$ cat config.mk
export PLATFORM = asap7
export DESIGN_NAME = oven_ctrl
export DESIGN_NICKNAME = d
export VERILOG_FILES = /design/src/rtl/oven_pkg.sv /design/src/rtl/oven_ctrl_tick_gen.sv /design/src/rtl/oven_ctrl.sv
export SDC_FILE = /design/constraint.sdc
export NUM_CORES = 1
export LEC_CHECK = 0
export ABC_AREA = 1
export BUFFER_PORTS_ARGS = -buffer_cell BUFx2_ASAP7_75t_R
export CAP_MARGIN = 20
export CORE_AREA = 2 2 11.6 11.8
export CORNER = TC
export DETAILED_ROUTE_END_ITERATION = 12
export DIE_AREA = 0 0 13.6 13.8
export SYNTH_ARGS = -nofsm -noshare
export SYNTH_HDL_FRONTEND = slang
export SYNTH_SLANG_ARGS = --single-unit
$ cat constraint.sdc
# times in ps, capacitances in fF
create_clock -name clock -period 400 [get_ports clock]
set_input_delay 20 -clock clock [delete_from_list [all_inputs] [get_ports clock]]
set_output_delay 20 -clock clock [all_outputs]
set_load 1 [all_outputs]
$ cat src/rtl/oven_pkg.sv
// Shared types and constants for the microwave oven controller.
// The debug struct lets checkers observe FSM state and digit count without probing internals.
package oven_pkg;

    localparam int MAX_DIGITS  = 3;
    localparam int DIGIT_CNT_W = $clog2(MAX_DIGITS + 1);

    typedef enum logic [2:0] {
        IDLE  = 3'd0,
        ENTRY = 3'd1,
        COOK  = 3'd2,
        PAUSE = 3'd3,
        DONE  = 3'd4
    } oven_state_t;

    typedef struct packed {
        oven_state_t             state;
        logic [DIGIT_CNT_W-1:0]  digit_cnt;
    } oven_dbg_t;

    function automatic logic is_digit(input logic [3:0] code);
        return code <= 4'd9;
    endfunction

endpackage

$ cat src/rtl/oven_ctrl_tick_gen.sv
// One-second prescaler: emits a one-cycle tick every CLK_DIV cycles while run is high.
// Dropping run clears the count, so each run period starts a full CLK_DIV interval.
module tick_gen #(
    parameter int CLK_DIV = 50000000
) (
    input  logic clock,
    input  logic clr,
    input  logic run,
    output logic tick
);

    localparam int            CW   = $clog2(CLK_DIV);
    localparam logic [CW-1:0] LAST = CW'(CLK_DIV - 1);

    logic [CW-1:0] count;

    always_ff @(posedge clock) begin
        if (clr || !run) begin
            count <= '0;
        end else if (count == LAST) begin
            count <= '0;
        end else begin
            count <= count + 1'b1;
        end
    end

    assign tick = run && (count == LAST);

endmodule

$ cat src/rtl/oven_ctrl.sv
// Microwave oven controller: keypad entry, cook/pause/done sequencing and timer strobes.
// Handshake: key_valid/start/stop are single-cycle pulses sampled on the rising clock edge; no backpressure.
module oven_ctrl
    import oven_pkg::*;
#(
    parameter int CLK_DIV = 50000000
) (
    input  logic       clock,
    input  logic       clr,
    input  logic       key_valid,
    input  logic [3:0] key_code,
    input  logic       start,
    input  logic       stop,
    input  logic       door_closed,
    input  logic       timer_zero,
    output logic [3:0] data,
    output logic       loadn,
    output logic       clrn,
    output logic       enable,
    output logic       mag_on,
    output logic       done,
    output oven_dbg_t  dbg
);

    oven_state_t            state_q;
    oven_state_t            state_d;
    logic [DIGIT_CNT_W-1:0] digit_cnt_q;
    logic [DIGIT_CNT_W-1:0] digit_cnt_d;
    logic [3:0]             data_d;
    logic                   loadn_d;
    logic                   clrn_d;
    logic                   enable_d;
    logic                   mag_on_d;
    logic                   done_d;
    logic                   clear_d;
    logic                   key_ok;
    logic                   tick;

    tick_gen #(
        .CLK_DIV (CLK_DIV)
    ) u_tick_gen (
        .clock (clock),
        .clr   (clr),
        .run   (state_q == COOK),
        .tick  (tick)
    );

    assign key_ok = key_valid && is_digit(key_code)
                 && (digit_cnt_q < DIGIT_CNT_W'(MAX_DIGITS));

    // Within IDLE/ENTRY the order is stop, then start, then key; a start that
    // cannot begin cooking still swallows a key pressed in the same cycle.
    always_comb begin
        state_d     = state_q;
        digit_cnt_d = digit_cnt_q;
        data_d      = data;
        loadn_d     = 1'b1;
        case (state_q)
            IDLE, ENTRY: begin
                if (stop) begin
                    state_d = IDLE;
                end else if (start) begin
                    if (state_q == ENTRY && door_closed && !timer_zero) begin
                        state_d = COOK;
                    end
                end else if (key_ok) begin
                    state_d     = ENTRY;
                    digit_cnt_d = digit_cnt_q + 1'b1;
                    data_d      = key_code;
                    loadn_d     = 1'b0;
                end
            end
            COOK: begin
                if (timer_zero) begin
                    state_d = DONE;
                end else if (stop || !door_closed) begin
                    state_d = PAUSE;
                end
            end
            PAUSE: begin
                if (stop) begin
                    state_d = IDLE;
                end else if (start && door_closed) begin
                    state_d = COOK;
                end
            end
            DONE: begin
                if (stop || !door_closed || key_valid) begin
                    state_d = IDLE;
                end
            end
            default: state_d = IDLE;
        endcase

        clear_d = (state_d == IDLE) && (state_q != IDLE);
        if (clear_d) begin
            digit_cnt_d = '0;
        end
        clrn_d   = !clear_d;
        mag_on_d = (state_d == COOK);
        done_d   = (state_d == DONE);
        // Only count down while staying in COOK with time left on the clock.
        enable_d = tick && (state_q == COOK) && (state_d == COOK)
                && !timer_zero && loadn_d;
    end

    always_ff @(posedge clock) begin
        if (clr) begin
            state_q     <= IDLE;
            digit_cnt_q <= '0;
            data        <= 4'd0;
            loadn       <= 1'b1;
            clrn        <= 1'b0;
            enable      <= 1'b0;
            mag_on      <= 1'b0;
            done        <= 1'b0;
        end else begin
            state_q     <= state_d;
            digit_cnt_q <= digit_cnt_d;
            data        <= data_d;
            loadn       <= loadn_d;
            clrn        <= clrn_d;
            enable      <= enable_d;
            mag_on      <= mag_on_d;
            done        <= done_d;
        end
    end

    assign dbg = '{state: state_q, digit_cnt: digit_cnt_q};

endmodule

==> Word level (Yosys, flattened, before mapping) <==
Index checks and enable logic that the tools add are counted.
{ "op_classes": {"n_addsub": 2, "magnitude_cmp": 2, "n_eq_ne": 7, "mux": 14, "n_bitwise": 2, "reduce_logical": 25} }
{ "ops": {"columns": ["cell", "n"], "rows": [
  ["3-bit two-way mux", 9],
  ["26-bit by 1-bit adder with 26-bit output (second input constant)", 1],
  ["26-bit == test (second input constant)", 1],
  ["3-bit case mux with 4 select lines", 1],
  ["1-bit logical AND", 11],
  ["3-bit by 2-bit == test with 1-bit output (second input constant)", 3],
  ["3-bit == test (second input constant)", 2],
  ["3-bit logical NOT", 2],
  ["2-bit OR reduction", 3],
  ["4-bit <= comparator (second input constant)", 1],
  ["1-bit logical NOT", 4],
  ["1-bit two-way mux", 4],
  ["4-bit AND reduction", 1],
  ["3-bit by 1-bit == test with 1-bit output (second input constant)", 1],
  ["1-bit logical OR", 3],
  ["3-bit nonzero test", 1],
  ["2-bit by 1-bit adder with 2-bit output (second input constant)", 1],
  ["2-bit less-than comparator (second input constant)", 1],
  ["1-bit NOT", 2]
]} }
{ "totals": {"regBits": 40, "input_bits": 11, "output_inout_bits": 14, "elab_cells": 61} }

==> Logic depth before layout (Yosys ltp) <==
Gate-level depths: netlist (run 1).
{ "depth": {"ltp_word": 11, "ltp_mapped": 9, "depth_no_buf": 8} }

==> Modules after synthesis <==
Synthesis (run 1) repeated with hierarchy kept, for this count alone.
{ "unflattened": {"cells_unflattened": 288, "area_unflattened_um2": 35.284} }
{ "modules_own_cells": {"columns": ["mod", "n_inst", "cells_per_inst", "area_per_inst_um2", "seq_area_each_um2"], "rows": [
  ["tick_gen", 1, 192, 23.867, 7.582],
  ["oven_ctrl", 1, 96, 11.416, 3.791]
]} }

==> Least setup slack after synthesis (run 1) <==
OpenSTA, ideal clock, no wires.
{ "synth_timing": {"kind": "register to register", "start": "register u_tick_gen.count[0]", "end": "register u_tick_gen.count[17]", "setup_time_ps": 20.2, "arrival_time_ps": 246.6, "required_ps": 379.8, "setup_slack_ps": 133.2, "path_stages_with_launch": 7, "n_path_buf": 0, "synth_period_minus_slack_ps": 266.8, "cell_sequence": "DFFHQNx1 -> NOR2x1 -> NAND2x1 -> NOR2x2 -> NAND3x1 -> XNOR2x2 -> NOR2x2"} }
{ "synth_via": {"elab_chain_len": 2, "elab_cells_between_ends": 3, "classes_between": "1 x add/sub; 1 x eq/ne; 1 x reduce/logical"} }
{ "synth_lines": {"columns": ["element", "line_no", "source"], "rows": [
  ["start: declaration", "oven_ctrl_tick_gen.sv:15", "logic [CW-1:0] count;"],
  ["start signal: assignment", "oven_ctrl_tick_gen.sv:23", "count <= count + 1'b1;"],
  ["branches (longest 2 deep; another with 26-bit by 1-bit adder with 26-bit output)", null, null]
]} }
Several ways; the timed one is not identified.
A chain may end at the register's enable or synchronous reset.

==> Final worst setup path (run 1) <==
{ "layout_timing": {"start": "register u_tick_gen.count[15]", "end": "register u_tick_gen.count[12]"} }
{ "layout_via": {"elab_chain_len": 2} }
{ "layout_lines": {"columns": ["element", "line_no", "source"], "rows": [
  ["26-bit == test", "oven_ctrl_tick_gen.sv:20", "end else if (count == LAST) begin"],
  ["2-bit OR reduction (no source line)", null, null]
]} }
No other way between the ends.

==> results of run 1 <==
-- synth_stat cells, drive strengths merged --
master  count  area (sq um)
OR3         3         0.262
BUF         5         0.831
NOR3        5         0.802
DFFHQN     39          11.4
OA21        1         0.102
XOR2       13          2.08
AND4        1         0.102
AO21        4         0.350
AOI21      13          1.52
XNOR2       5         0.802
AND2        9         0.846
OAI21      15          1.75
NAND2      40          3.67
NOR2       58          6.30
INV        53          2.41
AND3        7         0.612
NAND3      12          2.06
-- flip-flops by register name, indices dropped and copies added (netlist names) --
name / cells
u_tick_gen.count: 26
data: 4
digit_cnt_q: 2
state_q: 2
clrn: 1
done: 1
enable: 1
loadn: 1
mag_on: 1
-- routing by layer --
metal  up-vias  track usage
M1         931            -
M7           -            0
M6           0            0
M4          28       0.0139
M2        1083       0.0785
M5           0       0.0151
M3          50       0.0728
-- cells by family after synthesis --
kind of cell / synth area share
and+or+nand+nor: 0.409
buffers and inverters: 0.0902
AOI/OAI and AO/OA: 0.104
xor gates and xnor gates: 0.0805
DFF: 0.317
-- final cells by class --
type                       instances  area [sq um]
fill                             500          48.4
sequential                        39          11.4
inverter                          53          2.41
multi-input combinational        186          21.3
tap                               70          2.04
clock buffer                       8          1.44
timing repair buffer              38          2.92
-- worst paths after layout --
check	from	end	slack (ps)	cells after the start
setup reg to reg	u_tick_gen.count[15]	u_tick_gen.count[12]	108	7
hold / removal	clr	data[2]	4	4
hold reg to reg	data[0]	data[0]	51	1
setup / recovery	u_tick_gen.count[15]	u_tick_gen.count[12]	108	7
-- per-stage QoR --
| step | hold WS (ps) | instance area, sq um | utilization | instances | setup WS, ps |
|---|---|---|---|---|---|
| final | 4.00 | 41.4 | 0.461 | 394 | 108 |
| after global routing | 1.43 | 41.4 | 0.461 | 394 | 96.9 |
| after CTS | 1.42 | 41.4 | 0.461 | 394 | 107 |
| after detailed placement | 42.6 | 39.1 | 0.436 | 374 | 114 |
| after global placement | 41.3 | 39.1 | 0.436 | 374 | 115 |
| after floorplan | 14.7 | 35.9 | - | 283 | 133 |
-- where the power goes --
part / internal [mW] / switching (mW)
Clock: 0.0726 / 0.0417
Sequential: 0.116 / 0.000761
Combinational: 0.00597 / 0.00696
Total: 0.194 / 0.0494
-- tightest hold or removal path: cells and delay by family --
family	cells	cell delay, ps
buf+inv	2	35
compound gates	2	25
==> metrics.csv, run 1 <==
metric,value,unit
Synthesis Warnings,1,
initial core utilization,0.399,
M4 wire length,22,um
Synth cell types,26,
worst path cell trace,"NOR2x2, AND2x4, AND3x1, NAND2x1, OAI21x1, BUFx6f, NOR2x1",
post-layout min period,292,ps
hold crit path type,in -> reg,
Highest Signal Layer,M5,
Fmax,3420,MHz
hold_buf cts,12,
Inserted Clock Buffers,5,
Global Route Usage Sum,0.0370,
vias in the first global route,2155,
CTS tree,built,
htree depth,2,
"Seq/Total Area, Yosys",0.317,
clk root buf,BUFx2,
clock latency on the worst-skew pair,55,ps
Mean Syn Cell Area,0.127,sq um
pin count of the biggest net entering global routing,14,
worst slew pin tran,130,ps
most frequent cells in the layout,"INVx1 (49), BUFx2 (41), DFFHQNx1 (39)",
DRC,0,
CP Max Fanout,10,
"CP delay by family, top",simple AND/OR/NAND/NOR gates,
detailed placer's ending HPWL,440,um
RSZ-0062 raised after global routing,false,
Final Hold Fails,0,
clock sink total,39,
post-route M2 wirelength,226,um
fin crit share,0.731,
cts repair resizes,0,
number of max-cap violations,0,
Die X,13.6,um
vias per cell,5.31,
"commonest non-fill, non-tap cell in the layout",INVx1,
Critical Path Max Stage Delay,76,ps
share of post-route cells with drive strength above 1,0.318,
routed wl M3,263,um
Core Footprint,89.8,sq um
Nets,334,
CP endpoint kind,register,
GRT Residual Overflow,0,
first-pass iteration count of the detailed router,3,
PD cells,5880,nW/um^2
Top Ports,25,
area added between synthesis and finish,15.5,%
Post-CTS Setup Bufs,0,
Leak,34.8,nW
global-route wire length before repair,917,um
DRT iter0 DRCs,29,
Ant. Diodes,0,
worst endpoint data arrival time,347,ps
Vias,2092,
worst setup path category,reg -> reg,
"Cell Area, Synth",35.9,sq um
Die Ht,13.8,um
total power draw,244,uW
WL final,538,um
setup TNS,0,ps
skew final,5.28,ps
WP buf/inv,1,
Startpoint Class,register,
"Net Count, Synth",294,
Synth Register Bits,39,
"Slew Viols, Final",0,
clk slew on worst S/H paths,41,ps
Critical Path RT,454,ps
Setup Viol. Count Final,0,
drt wl/cell,1.37,um
Die ar.,188,sq um
Synth Instances,283,
RD Place Congestion,0.543,
Worst VDD drop,2450,uV
Port-buffer cells,24,
CP max-delay cell,DFFHQNx1,
Max transition margin,0.593,
num rows,35,
Max Buffers Root-to-Sink,2,
Routed Antenna Nets,0,
status,"finished, final reports clean",
Power figures use the tool's default switching activity.
==> run 2: changes to the inputs <==
==> constraint.sdc (replaced) <==
# times in ps, capacitances in fF
create_clock -name clock -period 265 [get_ports clock]
set_input_delay 13.25 -clock clock [delete_from_list [all_inputs] [get_ports clock]]
set_output_delay 13.25 -clock clock [all_outputs]
set_load 1 [all_outputs]
==> run 2 against run 1 <==
- via count up 7.0%
- final area up 4.2%
- worst hold slack worse by 0.76 ps
- clock skew is 2.5 ps higher
- fmax rose by 16%
- critical endpoint is now u_tick_gen.count[18]
==> metrics.csv, run 2 (same netlist as run 1, synthesis figures left out) <==
metric,value,unit,change
PD cells,8330,nW/um^2,was 5880 nW/um^2
Critical Path Max Stage Delay,67,ps,was 76 ps
Inserted Clock Buffers,5,,unchanged
Die Ht,13.8,um,unchanged
Routed Antenna Nets,0,,unchanged
most frequent cells in the layout,"INVx1 (49), BUFx2 (44), DFFHQNx1 (39)",,"was INVx1 (49), BUFx2 (41), DFFHQNx1 (39)"
net switching power,78.8,uW,was 49.4 uW
"CP delay by family, top",simple AND/OR/NAND/NOR gates,,unchanged
CP endpoint kind,register,,unchanged
DRT iter0 DRCs,14,,was 29
RD Place Congestion,0.547,,was 0.543
number of fill cells,508,,was 500
Pint,281,uW,was 194 uW
first-pass iteration count of the detailed router,2,,was 3
Reg power frac,0.488,,was 0.478
fin crit share,0.953,,was 0.731
Fmax,3960,MHz,was 3420 MHz
Worst VDD drop,3690,uV,was 2450 uV
WP buf/inv,1,,unchanged
DRC,0,,unchanged
worst setup path category,reg -> reg,,unchanged
Die X,13.6,um,unchanged
num rows,35,,unchanged
pin count of the biggest net entering global routing,18,,was 14
hold crit path type,in -> reg,,unchanged
status,"finished, final reports clean",,unchanged
worst endpoint data arrival time,297,ps,was 347 ps
Top Ports,25,,unchanged
Setup Viol. Count Final,0,,unchanged
htree depth,2,,unchanged
GRT Residual Overflow,0,,unchanged
"Slew Viols, Final",0,,unchanged
Reg area,11.4,sq um,unchanged
Critical Path RT,309,ps,was 454 ps
detailed placer's ending HPWL,454,um,was 440 um
Core Footprint,89.8,sq um,unchanged
Vias,2238,,was 2092
area added between synthesis and finish,20.4,%,was 15.5%
vias in the first global route,2180,,was 2155
Leak,38.3,nW,was 34.8 nW
"commonest non-fill, non-tap cell in the layout",INVx1,,unchanged
CTS tree,built,,unchanged
Gate power share,0.058,,was 0.053
Final Hold Fails,0,,unchanged
RSZ-0062 raised after global routing,true,,was false
Clock Power Share,0.454,,was 0.469
post-layout min period,253,ps,was 292 ps
clock latency on the worst-skew pair,58,ps,was 55 ps
number of max-cap violations,0,,unchanged
largest reg by FF count,u_tick_gen.count,,unchanged
max FFs per register,26,,unchanged
Ant. Diodes,0,,unchanged
clk root buf,BUFx2,,unchanged
drt wl/cell,1.34,um,was 1.37 um
switch share,0.219,,was 0.203
initial core utilization,0.399,,unchanged
vias per cell,5.41,,was 5.31
skew final,7.82,ps,was 5.28 ps
CP max-delay cell,DFFHQNx1,,unchanged
multi-input logic area,21.4,sq um,was 21.3 sq um
cell repeated most along the worst path,NOR2x1,,
Inst Count DP,383,,was 374
Max transition margin,0.724,,was 0.593
Port-buffer cells,24,,unchanged
WL final,556,um,was 538 um
CP Max Fanout,7,,was 10
share of post-route cells with drive strength above 1,0.360,,was 0.318
final non-filler cell total,414,,was 394
global-route wire length before repair,939,um,was 917 um
Largest regs,"u_tick_gen.count (26), data (4)",,unchanged
Die ar.,188,sq um,unchanged
worst path cell trace,"NOR2x1, NAND2x1, NOR2x2, NAND3x2, NOR2x1, INVx1, NAND2x1, NOR2x1",,"was NOR2x2, AND2x4, AND3x1, NAND2x1, OAI21x1, BUFx6f, NOR2x1"
Max Buffers Root-to-Sink,2,,unchanged
Nets,354,,was 334
clk slew on worst S/H paths,45,ps,was 41 ps
Final Util,0.481,,was 0.461
Global Route Usage Sum,0.0376,,was 0.0370
worst slew pin tran,88.5,ps,was 130 ps
clock sink total,39,,unchanged
Startpoint Class,register,,unchanged
run 2: routing by layer:
| metal | global-route usage | up-vias | wire [um] |
|---|---|---|---|
| M5 | 0.0113 | 0 | 18 |
| M3 | 0.0738 | 58 | 279 |
| M6 | 0 | 0 | 0 |
| M4 | 0.0134 | 25 | 25 |
| M1 | - | 970 | - |
| M2 | 0.0843 | 1185 | 233 |
| M7 | 0 | - | 0 |
run 2: cell type report:
type	instances	area share
Timing Repair Buffer	58	0.107
Sequential cell	39	0.263
Clock buffer	7	0.0287
Multi-Input combinational cell	186	0.495
Clock inverter	1	0.00270
Tap cell	70	0.0473
Inverter	53	0.0557
run 2: tightest hold or removal path, stage by stage:
cell	delay [ps]
BUFx2	15
BUFx2	19
BUFx2	18
INVx1	8
AOI21x1	9
run 2: path summary, 6_finish.rpt:
check | cells past startpoint | from | to | slack, ps
worst min-delay path | 5 | key_code[3] | data[3] | 3
worst max register to register | 8 | u_tick_gen.count[4] | u_tick_gen.count[18] | 12
worst min register to register | 1 | data[0] | data[0] | 52
worst max-delay path | 8 | u_tick_gen.count[4] | u_tick_gen.count[18] | 12
run 2: power groups by stage:
stage	combinational [mW]	clock [mW]	sequential, mW
2_1_floorplan	0.0100	0	0.184
3_3_place_gp	0.0174	0	0.184
3_5_place_dp	0.0174	0	0.184
4_1_cts	0.0202	0.165	0.176
5_1_grt	0.0219	0.170	0.176
6_report	0.0207	0.163	0.176
run 2: stage by stage:
stage          total power [mW]  hold WS, ps  worst slack [ps]  TNS (ps)  instance area (sq um)
2_1_floorplan             0.194         7.96              3.71         0                   36.0
3_3_place_gp              0.201         36.0              11.8         0                   40.0
3_5_place_dp              0.201         35.9              6.80         0                   40.0
4_1_cts                   0.361        0.732              1.40         0                   42.3
5_1_grt                   0.368        0.627             -3.82     -5.57                   43.2
6_report                  0.360         3.24              12.4         0                   43.2
run 2: what timing repair did:
| action | in CTS | in global routing |
|---|---|---|
| resized for setup | 0 | 0 |
| setup buffers | 0 | 8 |
| endpoints found under the setup margin | 0 | 7 |
| endpoints found under the hold margin | 9 | 3 |
| hold buffers | 12 | 3 |
